`src/rtl/adder_sequencer_pkg.sv`:
```
// Shared definitions for the RSA adder sequencer and the sync adder it drives.
package adder_sequencer_pkg;

  localparam int RSA_DW_DEF = 16;

  localparam logic [1:0] MODE_NONE      = 2'b00;
  localparam logic [1:0] MODE_ADD       = 2'b01;
  localparam logic [1:0] MODE_C_MINUS_M = 2'b10;
  localparam logic [1:0] MODE_M_MINUS_C = 2'b11;

  typedef enum logic [1:0] {
    ST_IDLE  = 2'd0,
    ST_RUN   = 2'd1,
    ST_DRAIN = 2'd2,
    ST_DONE  = 2'd3
  } seq_state_e;

endpackage

```
`src/rtl/valid_delay_line.sv`:
```
// Fixed-depth valid/data delay line; each data stage only loads behind a valid
// bit, so the output holds the last valid element across gaps.
module valid_delay_line #(
  parameter int DEPTH = 2,
  parameter int WIDTH = 16
) (
  input  logic             clk,
  input  logic             rst_n,
  input  logic             i_vld,
  input  logic [WIDTH-1:0] i_data,
  output logic             o_vld,
  output logic [WIDTH-1:0] o_data
);

  logic [DEPTH-1:0]            vld_pipe;
  logic [DEPTH-1:0][WIDTH-1:0] dat_pipe;

  always_ff @(posedge clk or negedge rst_n) begin
    if (!rst_n) begin
      vld_pipe <= '0;
      dat_pipe <= '0;
    end else begin
      vld_pipe[0] <= i_vld;
      if (i_vld) dat_pipe[0] <= i_data;
      for (int i = 1; i < DEPTH; i++) begin
        vld_pipe[i] <= vld_pipe[i-1];
        if (vld_pipe[i-1]) dat_pipe[i] <= dat_pipe[i-1];
      end
    end
  end

  assign o_vld  = vld_pipe[DEPTH-1];
  assign o_data = dat_pipe[DEPTH-1];

endmodule

```
`src/rtl/adder_sequencer.sv`:
```
// Streams M operands against a BRAM-resident C vector through the sync adder
// and writes the registered sums back to the result BRAM.
module adder_sequencer
  import adder_sequencer_pkg::*;
#(
  parameter int RSA_DW   = RSA_DW_DEF,
  parameter int ADDR_W   = 10,
  parameter int LEN_W    = 8,
  parameter int C_RD_LAT = 2
) (
  input  logic              clk,
  input  logic              sys_rst_n,
  input  logic              start,
  input  logic [1:0]        op_mode,
  input  logic [LEN_W-1:0]  len,
  input  logic [ADDR_W-1:0] base_c_addr,
  input  logic [ADDR_W-1:0] base_w_addr,
  output logic              busy,
  output logic              done,
  input  logic              m_valid,
  output logic              m_ready,
  input  logic [RSA_DW-1:0] m_data,
  output logic              c_rd_en,
  output logic [ADDR_W-1:0] c_rd_addr,
  input  logic [RSA_DW-1:0] c_rd_data,
  output logic [1:0]        mode,
  output logic [RSA_DW-1:0] adder_M,
  output logic [RSA_DW-1:0] adder_C,
  input  logic [RSA_DW-1:0] sum,
  output logic              w_en,
  output logic [ADDR_W-1:0] w_addr,
  output logic [RSA_DW-1:0] w_data
);

  seq_state_e        r_state;
  logic [1:0]        r_mode;
  logic [LEN_W-1:0]  r_len, r_rd_idx, r_wr_idx;
  logic [ADDR_W-1:0] r_base_c, r_base_w;
  logic              r_busy, r_done, r_m_ready, r_wvld;

  logic              w_hs, w_dl_vld;
  logic [RSA_DW-1:0] w_dl_data;
  logic [LEN_W+1:0]  w_wr_sched;

  assign w_hs = m_valid & r_m_ready;

  valid_delay_line #(.DEPTH(C_RD_LAT), .WIDTH(RSA_DW)) u_dly (
    .clk    (clk),
    .rst_n  (sys_rst_n),
    .i_vld  (w_hs),
    .i_data (m_data),
    .o_vld  (w_dl_vld),
    .o_data (w_dl_data)
  );

  // Writes done + write issuing now + write issuing next cycle: lets DONE land
  // on the cycle of the last write so done pulses right after it.
  assign w_wr_sched = {2'b00, r_wr_idx}
                    + {{(LEN_W+1){1'b0}}, r_wvld}
                    + {{(LEN_W+1){1'b0}}, w_dl_vld};

  always_ff @(posedge clk or negedge sys_rst_n) begin
    if (!sys_rst_n) begin
      r_state   <= ST_IDLE;
      r_mode    <= MODE_NONE;
      r_len     <= '0;
      r_rd_idx  <= '0;
      r_wr_idx  <= '0;
      r_base_c  <= '0;
      r_base_w  <= '0;
      r_busy    <= 1'b0;
      r_done    <= 1'b0;
      r_m_ready <= 1'b0;
      r_wvld    <= 1'b0;
    end else begin
      r_wvld <= w_dl_vld;
      if (w_hs)   r_rd_idx <= r_rd_idx + LEN_W'(1);
      if (r_wvld) r_wr_idx <= r_wr_idx + LEN_W'(1);
      case (r_state)
        ST_IDLE: begin
          if (r_done) begin
            r_done <= 1'b0;
            r_busy <= 1'b0;
          end else if (start) begin
            r_mode   <= op_mode;
            r_len    <= len;
            r_base_c <= base_c_addr;
            r_base_w <= base_w_addr;
            r_rd_idx <= '0;
            r_wr_idx <= '0;
            r_busy   <= 1'b1;
            if (len != '0) begin
              r_state   <= ST_RUN;
              r_m_ready <= 1'b1;
            end else begin
              r_state <= ST_DONE;
            end
          end
        end
        ST_RUN: begin
          if (w_hs && (r_rd_idx == r_len - LEN_W'(1))) begin
            r_m_ready <= 1'b0;
            r_state   <= ST_DRAIN;
          end
        end
        ST_DRAIN: begin
          if (w_wr_sched == {2'b00, r_len}) r_state <= ST_DONE;
        end
        ST_DONE: begin
          r_done  <= 1'b1;
          r_state <= ST_IDLE;
        end
        default: r_state <= ST_IDLE;
      endcase
    end
  end

  assign busy      = r_busy;
  assign done      = r_done;
  assign m_ready   = r_m_ready;
  assign c_rd_en   = w_hs;
  assign c_rd_addr = r_base_c + ADDR_W'(r_rd_idx);
  assign mode      = r_mode;
  assign adder_M   = w_dl_data;
  assign adder_C   = c_rd_data;
  assign w_en      = r_wvld;
  assign w_addr    = r_base_w + ADDR_W'(r_wr_idx);
  assign w_data    = sum;

endmodule

```
`config.mk`:
```
export PLATFORM = ihp-sg13g2
export DESIGN_NAME = adder_sequencer
export DESIGN_NICKNAME = d
export VERILOG_FILES = /design/src/rtl/adder_sequencer_pkg.sv /design/src/rtl/valid_delay_line.sv /design/src/rtl/adder_sequencer.sv
export SDC_FILE = /design/constraint.sdc
export NUM_CORES = 1
export LEC_CHECK = 0
export ABC_AREA = 1
export BUFFER_PORTS_ARGS = -buffer_cell sg13g2_buf_2
export CORE_ASPECT_RATIO = 1.5
export CORE_MARGIN = 24
export CORE_UTILIZATION = 45
export DETAILED_ROUTE_END_ITERATION = 12
export PLACE_DENSITY = 0.72
export RECOVER_POWER = 100
export SLEW_MARGIN = 20
export SYNTH_ARGS = -nofsm -noshare
export SYNTH_HDL_FRONTEND = slang
export SYNTH_SLANG_ARGS = --single-unit
```
`constraint.sdc`:
```
create_clock -name clk -period 2.75 [get_ports clk]
set_clock_uncertainty 0.15 [all_clocks]
set_input_delay 0.55 -clock clk [delete_from_list [all_inputs] [get_ports clk]]
set_output_delay 0.55 -clock clk [all_outputs]
set_load 0.005 [all_outputs]
```
## Yosys cells after proc, flatten, opt, wreduce, memory -nomap -nowiden

Index checks and enable logic that the tools add are counted.

- Bits of input ports: 82
- Output and inout port bits: 75
- Word-level logic and storage cells: 65
- Register bits after elaboration: 86

- Reduce and logical (&&, ||, !) cells: 10
- Bitwise gates (word level): 2
- Muxes and demuxes: 22
- Add/sub/neg operators: 7
- Eq/ne operators: 10

Operator list:

| cell | number |
|---|---|
| $mux W8 | 8 |
| $add A10 B8 Y10 | 2 |
| $add A8 B1 Y8 const B | 2 |
| $add A9 B1 Y10 | 1 |
| $eq A10 B8 Y1 | 1 |
| $mux W2 | 5 |
| $ne A2 B2 Y1 const B | 5 |
| $add A8 B1 Y9 | 1 |
| $eq A8 B8 Y1 | 1 |
| $pmux W2 S4 | 1 |
| $reduce_bool A8 Y1 | 1 |
| $sub A8 B1 Y8 const B | 1 |
| $mux W1 | 6 |
| $reduce_bool A2 Y1 | 3 |
| $reduce_and A5 Y1 | 1 |
| $eq A2 B2 Y1 const B | 2 |
| $pmux W1 S2 | 2 |
| $reduce_and A4 Y1 | 1 |
| $reduce_and A3 Y1 | 1 |
| $eq A2 B1 Y1 const B | 1 |
| $logic_not A2 Y1 | 1 |
| $reduce_and A2 Y1 | 1 |
| $and A1 B1 Y1 | 1 |
| $logic_and A1 B1 Y1 | 1 |
| $not A1 Y1 | 1 |

## Longest topological paths before layout

Gate-level depths: netlist of the first run.

- Depth in word-level cells: 5
- Depth in mapped cells: 18
- Mapped depth without buffers: 17

## Cells and area by module

Synthesis of the first run repeated with hierarchy kept, for this count alone.

- Cell total of the unflattened synthesis: 540
- Area total of the unflattened synthesis: 8,607.5 um^2

By module, submodules not included:

| module | times used | seq. area each (um^2) | area each (um^2) | cells an instance |
|---|---|---|---|---|
| adder_sequencer | 1 | 2,547.4 | 5,719.0 | 386 |
| valid_delay_line | 1 | 1,665.6 | 2,888.5 | 154 |

## Worst setup path before layout of the first run

Ideal clock, no wire load.

- Path type: flip-flop to output port
- From: register r_rd_idx[0]
- To: output port c_rd_addr[9]
- Path slack: 0.887 ns
- Cell stages (with the launch flop): 19
- Buffers on the path: 1
- Required time: 2.050 ns
- Arrival time: 1.163 ns
- Cell sequence: dfrbpq_1 > buf_8 > nand2_2 > o21ai_1 > nand2_1 > nand2_1 > nand2_1 > nand2_2 > nand2_1 > nand2_1 > nand2_1 > nand2_2 > nand2_1 > nand2_1 > nand2_1 > nand2_2 > nand2_1 > nand2_1 > nand2_1

- Longest elaborated chain between the ends: 1

Ends and longest elaborated chain:

| what | line | text |
|---|---|---|
| from (decl) | adder_sequencer.sv:37 | `logic [LEN_W-1:0] r_len, r_rd_idx, r_wr_idx;` |
| from (signal assigned) | adder_sequencer.sv:77 | `if (w_hs) r_rd_idx <= r_rd_idx + LEN_W'(1);` |
| $add A10 B8 Y10 | adder_sequencer.sv:122 | `assign c_rd_addr = r_base_c + ADDR_W'(r_rd_idx);` |
| to (decl) | adder_sequencer.sv:24 | `output logic [ADDR_W-1:0] c_rd_addr,` |

No other way between the ends.

## Worst setup path after layout of the first run

Ends and elaborated chain as after synthesis.

==> results of run 1 <==
synth_stat cells:
master and n:
nand4_1 2, nand2_2 10, nor2b_2 1, buf_4 1
buf_1 59, buf_8 2, nor2b_1 10, inv_2 1
and3_1 1, a21oi_1 12, nor2_2 3, nor4_1 2
nand3b_1 1, nor2_1 27, or2_1 1, dfrbpq_1 86
a22oi_1 1, nand3_1 11, xnor2_1 21, mux2_1 51
nand2_1 73, xor2_1 25, inv_1 32, nor3_1 14
o21ai_1 21, buf_2 1, nand2b_1 5, a21oi_2 2
per-layer routing:
| metal | part of all wire (%) | GRT usage, % | vias up |
|---|---|---|---|
| Metal3 | 43 | 9.10 | 33 |
| Metal2 | 56 | 14.9 | 1391 |
| Metal5 | 0 | 0 | - |
| Metal1 | - | - | 1718 |
| Metal4 | 0.78 | 0.174 | 0 |
sequential cells by signal (all words and copies together), names as in the netlist:
signal          count
r_wr_idx            8
r_base_w           10
r_state             2
done                1
u_dly.vld_pipe      2
r_len               8
w_en                1
r_base_c           10
u_dly.o_data       16
r_rd_idx            8
busy                1
m_ready             1
u_dly.dat_pipe     16
mode                2
kinds of logic after synthesis:
kind of cell	count (synthesis)	synth area share [%]
AND/OR/NAND/NOR	161	16.2
buffers and inverters	96	8.35
flip-flops	86	51.7
multiplexers	51	11.4
XOR/XNOR	46	8.20
AO/OA/AOI/OAI	36	4.16
where the power goes:
group | total, mW | internal, mW | switching (mW)
sequential | 1.65 | 1.65 | 0
clock | 1.28 | 0.880 | 0.396
combinational | 0.0452 | 0.0204 | 0.0248
total | 2.97 | 2.55 | 0.421
stage by stage:
stage	std cells	setup slack (ps)	power, mW	utilization (%)	hold WS (ps)
finish	560	319	2.97	54.0	82.4
detailed placement	533	655	1.71	50.0	72.7
floorplan	476	887	1.68	-	41.1
global route	560	126	3.05	54.0	94.1
global placement	533	716	1.71	50.0	77.6
CTS	560	335	3.00	54.6	85.4
worst paths after layout:
path | startpoint | to | slack [ps] | depth (start not counted)
worst max register to register | r_state[1]$_DFFE_PN0P_ | r_wr_idx[3]$_DFF_PN0_ | 930 | 7
worst max-delay path | r_rd_idx[0]$_DFF_PN0_ | c_rd_addr[9] | 320 | 18
worst min register to register | u_dly.vld_pipe[1]$_DFF_PN0_ | w_en$_DFF_PN0_ | 80 | 0
worst min-delay path | u_dly.vld_pipe[1]$_DFF_PN0_ | w_en$_DFF_PN0_ | 80 | 0
min in group asynchronous | sys_rst_n | u_dly.dat_pipe[14]$_DFFE_PN0P_ | 440 | 1
max in group asynchronous | sys_rst_n | r_len[7]$_DFFE_PN0P_ | 1310 | 4
cell type report:
cell class                 instances  area share (%)
clock inverter                    10           0.580
clock buffer                      17            7.98
multi-input combinational        294            34.4
sequential                        86            44.9
inverter                          33            1.93
timing repair buffer             120            10.3
==> summary.md, run 1 <==
| Metric | Value |
|---|---|
| Static leakage | `554 nW` |
| Total number of vias | `3142` |
| PwrDens | `317 nW/um2` |
| Post-Route WL | `14.3 mm` |
| WL Metal3 | `6.18 mm` |
| WL Metal4 | `111 um` |
| Post-Synthesis Cells | `476` |
| Worst-Margin Slew | `364 ps` |
| First-pass GRT wire length | `22.1 mm` |
| Critical path's largest stage delay | `240 ps` |
| Clk slew on worst S/H paths | `30 ps` |
| Number of global-route vias before repair | `3377` |
| CTS tree | `done` |
| GP Congestion | `0.530` |
| Drt pass-1 iters | `4` |
| Metal2 Wirelength | `7.99 mm` |
| Starting Density | `46.9%` |
| Synth top area share | `51.7%` |
| Synth area leaders | `dfrbpq_1, mux2_1, nand2_1` |
| Fin area | `9390 um2` |
| Post-CTS Setup Bufs | `0` |
| DIE AREA | `33600 um2` |
| Commonest cells after routing, fill and taps aside | `dfrbpq_1, nand2_1, buf_1` |
| Placement Cell Area | `8690 um2` |
| Tapcell Cnt | `0` |
| Root buf cell | `buf_8` |
| Startpoint Class | `register` |
| Clk buf depth | `2` |
| Syn Nets | `558` |
| Hold WC Path Type | `reg -> reg` |
| Initial antenna violation count | `0` |
| Share of layout cells above drive strength 1 | `13.9%` |
| Number of max-fanout violations in the final report | `1` |
| Post-route clock period utilization | `88.4%` |
| DRT antenna net count | `0` |
| YS warnings | `1` |
| Drt wl/cell | `25.5 um` |
| DR DRC count | `0` |
| Rows | `42` |
| Max Fclk | `411 MHz` |
| Crit-path max FO | `6` |
| Reg area | `4210 um2` |
| PostCTS Resize Cnt | `0` |
| Setup CP Type | `reg -> out` |
| Clk Latency, worst-skew pair | `290 ps` |
| Worst EP required | `2050 ps` |
| Slew Viols, Final | `0` |
| GRT overflow | `0` |
| Failing checks | `fanout limit` |
| Crit-path slowest cell | `dfrbpq_1` |
| Final hold violations | `0` |
| Setup TNS | `0 ps` |
| Syn_area_per_cell | `17.1 um2` |
| Area Overhead vs Synth | `15.2%` |
| Antenna fix cells | `0` |
| Seq/Total Area, Yosys | `51.7%` |
| Nets | `634` |
| Cell chain of the critical path | `nand2_1 -> o21ai_1 -> nand2_1 -> nand2_1 -> nand2_1 -> nand2_2 -> nand2_1 -> nand2_1 -> nand2_1 -> nand2_2 -> nand2_1 -> nand2_1 -> nand2_1 -> nand2_1 -> nand2_1 -> nand2_1 -> nand2_1 -> buf_2` |
| Min Tclk post-route | `2430 ps` |
| # fillers | `972` |
| Port buffer count | `92` |
| Core Area | `17400 um2` |
| Seq cells post-synth | `86` |
| Setup violators final | `0` |
| CP endpoint kind | `primary output` |
| Critical path arrival | `1730 ps` |
| Commonest non-fill, non-tap cell in the layout | `dfrbpq_1` |
| Crit path max-delay family | `simple AND/OR/NAND/NOR gates` |
| # hold bufs at CTS | `0` |
| Max-slew headroom | `85.5%` |
| Vias/cell | `5.61` |
| Mapped Area | `8150 um2` |
| Run status | `finished, violations left` |
| Area leader, netlist | `dfrbpq_1` |
| RSZ-0062 raised after global routing | `no` |
| Number of distinct library cells after synthesis | `28` |
| TritonCTS Buffers | `17` |
| HPWL after detailed placement | `11.5 mm` |
| Htree depth | `4` |
| Largest net degree at the start of global routing | `17` |
| Die Span X | `158 um` |
| CP Buf/Inv Count | `1` |
| Total GRT Usage | `5.90%` |
| Most Frequent Cell on Critical Path | `nand2_1` |
| Area of the multi-input gates | `3230 um2` |
| Clock Sinks | `86` |
| Max cap viols | `0` |
| Initial DRC Count | `107` |
| Peak VDD IR | `4.52 mV` |
| Die Y | `213 um` |
| IO Pins | `157` |
No activity file was read; power rests on OpenSTA's default activity.
==> run 2: changes to the inputs <==
Settings changed: PLACE_DENSITY 0.72 to 0.77.
==> run 2 against run 1 <==
Compared with the run above: the flow still finishes with violations (fanout limit); global-route usage up 0.20 points; largest cell class unchanged; total power hardly changed; critical path type unchanged; flip-flop and latch count unchanged; register-to-register slack is essentially flat; die area unchanged; sequential share of layout area is essentially flat; utilization about the same; combinational power shrank 3%.
==> summary.md, run 2 (same netlist as run 1, synthesis figures left out) <==
| Metric | Value |
|---|---|
| Area Overhead vs Synth | `15.2% (about the same)` |
| Most Frequent Cell on Critical Path | `nand2_1 (unchanged)` |
| Die Y | `213 um (unchanged)` |
| Worst R2R Start | `r_state[1]$_DFFE_PN0P_ (unchanged)` |
| Htree depth | `4 (unchanged)` |
| GRT overflow | `0 (unchanged)` |
| Commonest cells after routing, fill and taps aside | `dfrbpq_1, nand2_1, buf_1 (unchanged)` |
| Peak VDD IR | `3.50 mV (was 4.52 mV)` |
| GP Congestion | `0.519 (was 0.530)` |
| Initial DRC Count | `123 (was 107)` |
| CTS tree | `done (unchanged)` |
| Worst-Margin Slew | `277 ps (was 364 ps)` |
| Setup CP Type | `reg -> out (unchanged)` |
| Drt wl/cell | `26.2 um (was 25.5 um)` |
| Static leakage | `560 nW (was 554 nW)` |
| Total GRT Usage | `6.10% (was 5.90%)` |
| Final hold violations | `0 (unchanged)` |
| Clk Latency, worst-skew pair | `300 ps (was 290 ps)` |
| DIE AREA | `33600 um2 (unchanged)` |
| Slew Viols, Final | `0 (unchanged)` |
| Commonest non-fill, non-tap cell in the layout | `dfrbpq_1 (unchanged)` |
| Run status | `finished, violations left (unchanged)` |
| Initial antenna violation count | `0 (unchanged)` |
| Crit path to | `c_rd_addr[9] (unchanged)` |
| Clk buf depth | `2 (unchanged)` |
| Hold WC Path Type | `reg -> reg (unchanged)` |
| Cell chain of the critical path | `nand2_1 -> o21ai_1 -> nand2_1 -> nand2_1 -> nand2_1 -> nand2_2 -> nand2_1 -> nand2_1 -> nand2_1 -> nand2_2 -> nand2_1 -> nand2_1 -> nand2_1 -> nand2_1 -> nand2_1 -> nand2_1 -> nand2_1 -> buf_2 (unchanged)` |
| CP Buf/Inv Count | `1 (unchanged)` |
| Drt pass-1 iters | `4 (unchanged)` |
| Setup TNS | `0 ps (unchanged)` |
| Setup violators final | `0 (unchanged)` |
| Crit path max-delay family | `simple AND/OR/NAND/NOR gates (unchanged)` |
| CP startpoint | `r_rd_idx[0]$_DFF_PN0_ (unchanged)` |
| DRT antenna net count | `0 (unchanged)` |
| Final Util | `54.0% (about the same)` |
| RR Endpoint | `r_len[0]$_DFFE_PN0P_ (was r_wr_idx[3]$_DFF_PN0_)` |
| Failing checks | `fanout limit (unchanged)` |
| RSZ-0062 raised after global routing | `no (unchanged)` |
| Port buffer count | `92 (unchanged)` |
| Rows | `42 (unchanged)` |
| PostCTS Resize Cnt | `0 (unchanged)` |
| HPWL after detailed placement | `12.0 mm (was 11.5 mm)` |
| Tapcell Cnt | `0 (unchanged)` |
| Stages on worst setup path | `18 (unchanged)` |
| Max-slew headroom | `89.0% (was 85.5%)` |
| Nets | `634 (unchanged)` |
| Antenna fix cells | `0 (unchanged)` |
| Number of max-fanout violations in the final report | `1 (unchanged)` |
| Number of global-route vias before repair | `3350 (was 3377)` |
| Clk slew on worst S/H paths | `30 ps (about the same)` |
| Post-route clock period utilization | `89.1% (was 88.4%)` |
| Critical path arrival | `1750 ps (was 1730 ps)` |
| Largest net degree at the start of global routing | `17 (unchanged)` |
| Min Tclk post-route | `2450 ps (was 2430 ps)` |
| Hold path startpoint | `u_dly.vld_pipe[0]$_DFF_PN0_ (was u_dly.vld_pipe[1]$_DFF_PN0_)` |
| DR DRC count | `0 (unchanged)` |
| Vias/cell | `5.70 (was 5.61)` |
| Worst EP required | `2050 ps (about the same)` |
| IO Pins | `157 (unchanged)` |
| Max cap viols | `0 (unchanged)` |
| Core Area | `17400 um2 (unchanged)` |
| Starting Density | `46.9% (unchanged)` |
| Crit-path max FO | `6 (unchanged)` |
| Root buf cell | `buf_8 (unchanged)` |
| Post-Route WL | `14.7 mm (was 14.3 mm)` |
| Startpoint Class | `register (unchanged)` |
| # hold bufs at CTS | `0 (unchanged)` |
| Die Span X | `158 um (unchanged)` |
| TritonCTS Buffers | `17 (unchanged)` |
| CP endpoint kind | `primary output (unchanged)` |
| Fin Hold WS | `87.6 ps (was 82.4 ps)` |
| R2R Setup Slk | `940 ps (was 930 ps)` |
| Worst reg2reg path depth | `8 (was 7)` |
| Critical path's largest stage delay | `240 ps (about the same)` |
| Post-CTS Setup Bufs | `0 (unchanged)` |
| Total number of vias | `3193 (was 3142)` |
| Share of layout cells above drive strength 1 | `13.8% (was 13.9%)` |
| Crit-path slowest cell | `dfrbpq_1 (unchanged)` |
| Overall Power | `2.97 mW (about the same)` |
| Clock Sinks | `86 (unchanged)` |
| PwrDens | `317 nW/um2 (about the same)` |
| First-pass GRT wire length | `22.7 mm (was 22.1 mm)` |
| Max Fclk | `408 MHz (was 411 MHz)` |
-- run 2: cell count changes in the layout (fill, tap and decap cells not counted) --
cell,before,now
nand2_1,76,78
nand2_2,7,5
nor2_1,29,28
nor2_2,1,2
-- run 2: through the flow --
stage	std cells	instance area, um2	setup WS, ps
4_1_cts	560	9510	337
6_report	560	9380	300
2_1_floorplan	476	8150	887
3_3_place_gp	533	8700	702
3_5_place_dp	533	8700	661
5_1_grt	560	9380	93.6
-- run 2: how the worst min path moves through the flow --
stage / depth (start not counted) / slack [ps] / end
2_1_floorplan: 0 / 40 / u_dly.vld_pipe[1]$_DFF_PN0_
3_3_place_gp: 0 / 90 / u_dly.vld_pipe[1]$_DFF_PN0_
3_5_place_dp: 0 / 90 / u_dly.vld_pipe[1]$_DFF_PN0_
4_1_cts: 0 / 80 / u_dly.vld_pipe[1]$_DFF_PN0_
5_1_grt: 0 / 90 / u_dly.vld_pipe[1]$_DFF_PN0_
6_report: 0 / 90 / u_dly.vld_pipe[1]$_DFF_PN0_
-- run 2: metal layers --
| metal | vias up | wire length [um] | global-route usage (%) |
|---|---|---|---|
| Metal1 | 1716 | - | - |
| Metal2 | 1397 | 7900 | 15.6 |
| Metal3 | 80 | 6260 | 9.10 |
| Metal4 | 0 | 507 | 0.402 |
| Metal5 | - | 0 | 0 |
-- run 2: final cells by class --
type                            count  area (um2)
Inverter                           33         181
Sequential cell                    86        4210
Fill cell                         942        7990
Clock buffer                       17         749
Clock inverter                     10        54.4
Multi-Input combinational cell    294        3220
Timing Repair Buffer              120         963
-- run 2: report_power, final --
part           switching [mW]  total, mW  internal [mW]
clock network           0.394       1.28          0.881
logic                  0.0236     0.0440         0.0204
registers                   0       1.65           1.65
==> run 3: changes to the inputs <==
==> constraint.sdc (replaced) <==
create_clock -name clk -period 2.75 [get_ports clk]
set_clock_uncertainty 0.15 [all_clocks]
set_input_delay 0.6875 -clock clk [delete_from_list [all_inputs] [get_ports clk]]
set_output_delay 0.6875 -clock clk [all_outputs]
set_load 0.005 [all_outputs]
==> run 3 against run 2 <==
Compared with the run above: the run still ends with fanout limit unresolved; count of clock-buffer cells in the layout is the same; sequential share of layout area fell by 0.061 points; flip-flop and latch count is the same; worst setup slack worse by 80 ps; sequential power is essentially flat; non-clock buffer count up 1; via count up 2.4%; fmax down 3.2%; final area is 0.14% higher; clock power is essentially flat; highest routed layer unchanged.
==> summary.md, run 3 (same netlist as run 1, synthesis figures left out) <==
| Metric | Value |
|---|---|
| Run status | `finished, violations left (unchanged)` |
| Failing checks | `fanout limit (unchanged)` |
| Startpoint Class | `register (unchanged)` |
| Hold WC Path Type | `reg -> reg (unchanged)` |
| CP endpoint kind | `primary output (unchanged)` |
| Root buf cell | `buf_8 (unchanged)` |
| DR DRC count | `0 (unchanged)` |
| RSZ-0062 raised after global routing | `no (unchanged)` |
| Commonest non-fill, non-tap cell in the layout | `dfrbpq_1 (unchanged)` |
| Drt wl/cell | `27.1 um (was 26.2 um)` |
| Htree depth | `4 (unchanged)` |
| Post-Route WL | `15.2 mm (was 14.7 mm)` |
| Drt pass-1 iters | `4 (unchanged)` |
| Post-CTS Setup Bufs | `0 (unchanged)` |
| Slew Viols, Final | `0 (unchanged)` |
| Die Span X | `158 um (unchanged)` |
| Placement Cell Area | `8690 um2 (was 8700 um2)` |
| First-pass GRT wire length | `23.1 mm (was 22.7 mm)` |
| Static leakage | `563 nW (was 560 nW)` |
| Area Overhead vs Synth | `15.3% (was 15.2%)` |
| RR Endpoint | `m_ready$_DFFE_PN0P_ (was r_len[0]$_DFFE_PN0P_)` |
| Setup TNS | `0 ps (unchanged)` |
| Clk buf depth | `2 (unchanged)` |
| Initial DRC Count | `161 (was 123)` |
| Setup CP Type | `reg -> out (unchanged)` |
| Hold worst-path end | `u_dly.vld_pipe[1]$_DFF_PN0_ (unchanged)` |
| Number of global-route vias before repair | `3407 (was 3350)` |
| IO Pins | `157 (unchanged)` |
| Fin area | `9400 um2 (was 9380 um2)` |
| Worst R2R Start | `r_len[1]$_DFFE_PN0P_ (was r_state[1]$_DFFE_PN0P_)` |
| Metal2 Wirelength | `8.10 mm (was 7.90 mm)` |
| Largest net degree at the start of global routing | `17 (unchanged)` |
| TritonCTS Buffers | `17 (unchanged)` |
| WL Metal3 | `6.47 mm (was 6.26 mm)` |
| Crit-path max FO | `5 (was 6)` |
| Starting Density | `46.9% (unchanged)` |
| CP Buf/Inv Count | `1 (unchanged)` |
| Antenna fix cells | `0 (unchanged)` |
| Clk slew on worst S/H paths | `30 ps (about the same)` |
| Initial antenna violation count | `0 (unchanged)` |
| Max Fclk | `395 MHz (was 408 MHz)` |
| Hold path cells | `0 (unchanged)` |
| Max cap viols | `0 (unchanged)` |
| Worst EP required | `1910 ps (was 2050 ps)` |
| Total GRT Usage | `6.21% (was 6.10%)` |
| DRT antenna net count | `0 (unchanged)` |
| Nets | `635 (was 634)` |
| Cell chain of the critical path | `nand2_1 -> o21ai_1 -> nand2_1 -> o21ai_1 -> nand2_2 -> nand3_1 -> nand3_1 -> nand3_1 -> nand3_1 -> nand2_1 -> nand2_1 -> nand2_1 -> nand2_1 -> buf_1 (was nand2_1 -> o21ai_1 -> nand2_1 -> nand2_1 -> nand2_1 -> nand2_2 -> nand2_1 -> nand2_1 -> nand2_1 -> nand2_2 -> nand2_1 -> nand2_1 -> nand2_1 -> nand2_1 -> nand2_1 -> nand2_1 -> nand2_1 -> buf_2)` |
| Clk Latency, worst-skew pair | `290 ps (was 300 ps)` |
| Core Area | `17400 um2 (unchanged)` |
| Port buffer count | `92 (unchanged)` |
| Total number of vias | `3270 (was 3193)` |
| R2R Setup Slk | `850 ps (was 940 ps)` |
| Setup violators final | `0 (unchanged)` |
| Tapcell Cnt | `0 (unchanged)` |
| Critical path arrival | `1690 ps (was 1750 ps)` |
| WL Metal4 | `613 um (was 507 um)` |
| Worst-Margin Slew | `248 ps (was 277 ps)` |
| Rows | `42 (unchanged)` |
| PwrDens | `317 nW/um2 (about the same)` |
| Worst reg2reg path depth | `10 (was 8)` |
| Vias/cell | `5.83 (was 5.70)` |
| Die Y | `213 um (unchanged)` |
| GP Congestion | `0.521 (was 0.519)` |
| Hold path startpoint | `u_dly.vld_pipe[0]$_DFF_PN0_ (unchanged)` |
| # hold bufs at CTS | `0 (unchanged)` |
| Fin Hold WS | `75.3 ps (was 87.6 ps)` |
| Crit-path slowest cell | `dfrbpq_1 (unchanged)` |
| PostCTS Resize Cnt | `0 (unchanged)` |
| Max-slew headroom | `90.1% (was 89.0%)` |
| Crit path max-delay family | `simple AND/OR/NAND/NOR gates (unchanged)` |
| Peak VDD IR | `7.58 mV (was 3.50 mV)` |
| Most Frequent Cell on Critical Path | `nand2_1 (unchanged)` |
| Clock Sinks | `86 (unchanged)` |
| Number of max-fanout violations in the final report | `1 (unchanged)` |
| Min Tclk post-route | `2530 ps (was 2450 ps)` |
| Post-route clock period utilization | `92.0% (was 89.1%)` |
| Final hold violations | `0 (unchanged)` |
| Commonest cells after routing, fill and taps aside | `dfrbpq_1, nand2_1, buf_1 (unchanged)` |
| GRT overflow | `0 (unchanged)` |
| HPWL after detailed placement | `12.2 mm (was 12.0 mm)` |
| Critical path's largest stage delay | `230 ps (was 240 ps)` |
| Share of layout cells above drive strength 1 | `13.9% (was 13.8%)` |
| DIE AREA | `33600 um2 (unchanged)` |
| Top Layer Used | `Metal4 (unchanged)` |
| CTS tree | `done (unchanged)` |
run 3: cell type report:
cell class / count / area [um2]
Clock buffer: 17 / 749
Clock inverter: 10 / 54.4
Fill cell: 929 / 7980
Inverter: 33 / 181
Multi-Input combinational cell: 294 / 3230
Sequential cell: 86 / 4210
Timing Repair Buffer: 121 / 969
run 3: how the worst max path moves through the flow:
stage                          start      endpoint  slack (ps)  cells after the start
2_1_floorplan  r_rd_idx[0]$_DFF_PN0_  c_rd_addr[9]         750                     18
5_1_grt        r_rd_idx[0]$_DFF_PN0_  c_rd_addr[9]          20                     18
6_report       r_wr_idx[0]$_DFF_PN0_     w_addr[9]         220                     14
3_3_place_gp   r_rd_idx[0]$_DFF_PN0_  c_rd_addr[9]         580                     18
4_1_cts        r_rd_idx[0]$_DFF_PN0_  c_rd_addr[9]         200                     18
3_5_place_dp   r_rd_idx[0]$_DFF_PN0_  c_rd_addr[9]         530                     17
run 3: through the flow:
step	worst slack (ps)	instances	total power, mW	util [%]
after CTS	203	561	3.00	54.7
after detailed placement	535	534	1.71	50.0
after floorplan	750	476	1.68	-
after global routing	20.0	561	3.05	54.1
after global placement	578	534	1.71	50.0
final	220	561	2.98	54.1
run 3: worst reg2reg max path, stage by stage (launching register included):
cell      delay, ps
dfrbpq_1        210
nor2_1          150
nand3_1         210
nand3b_1        210
xnor2_1         140
nor2b_1          60
a21oi_1          80
nand4_1         200
a21oi_1         210
nand3_1         120
nand2_2          50
run 3: layer usage:
| layer | global-route usage (%) | vias to the layer above |
|---|---|---|
| Metal5 | 0 | - |
| Metal4 | 0.348 | 0 |
| Metal3 | 9.28 | 91 |
| Metal2 | 15.9 | 1450 |
| Metal1 | - | 1729 |
run 3: report_power, final:
part / switching [mW] / internal, mW
logic: 0.0243 / 0.0204
registers: 0 / 1.65
clock network: 0.398 / 0.881
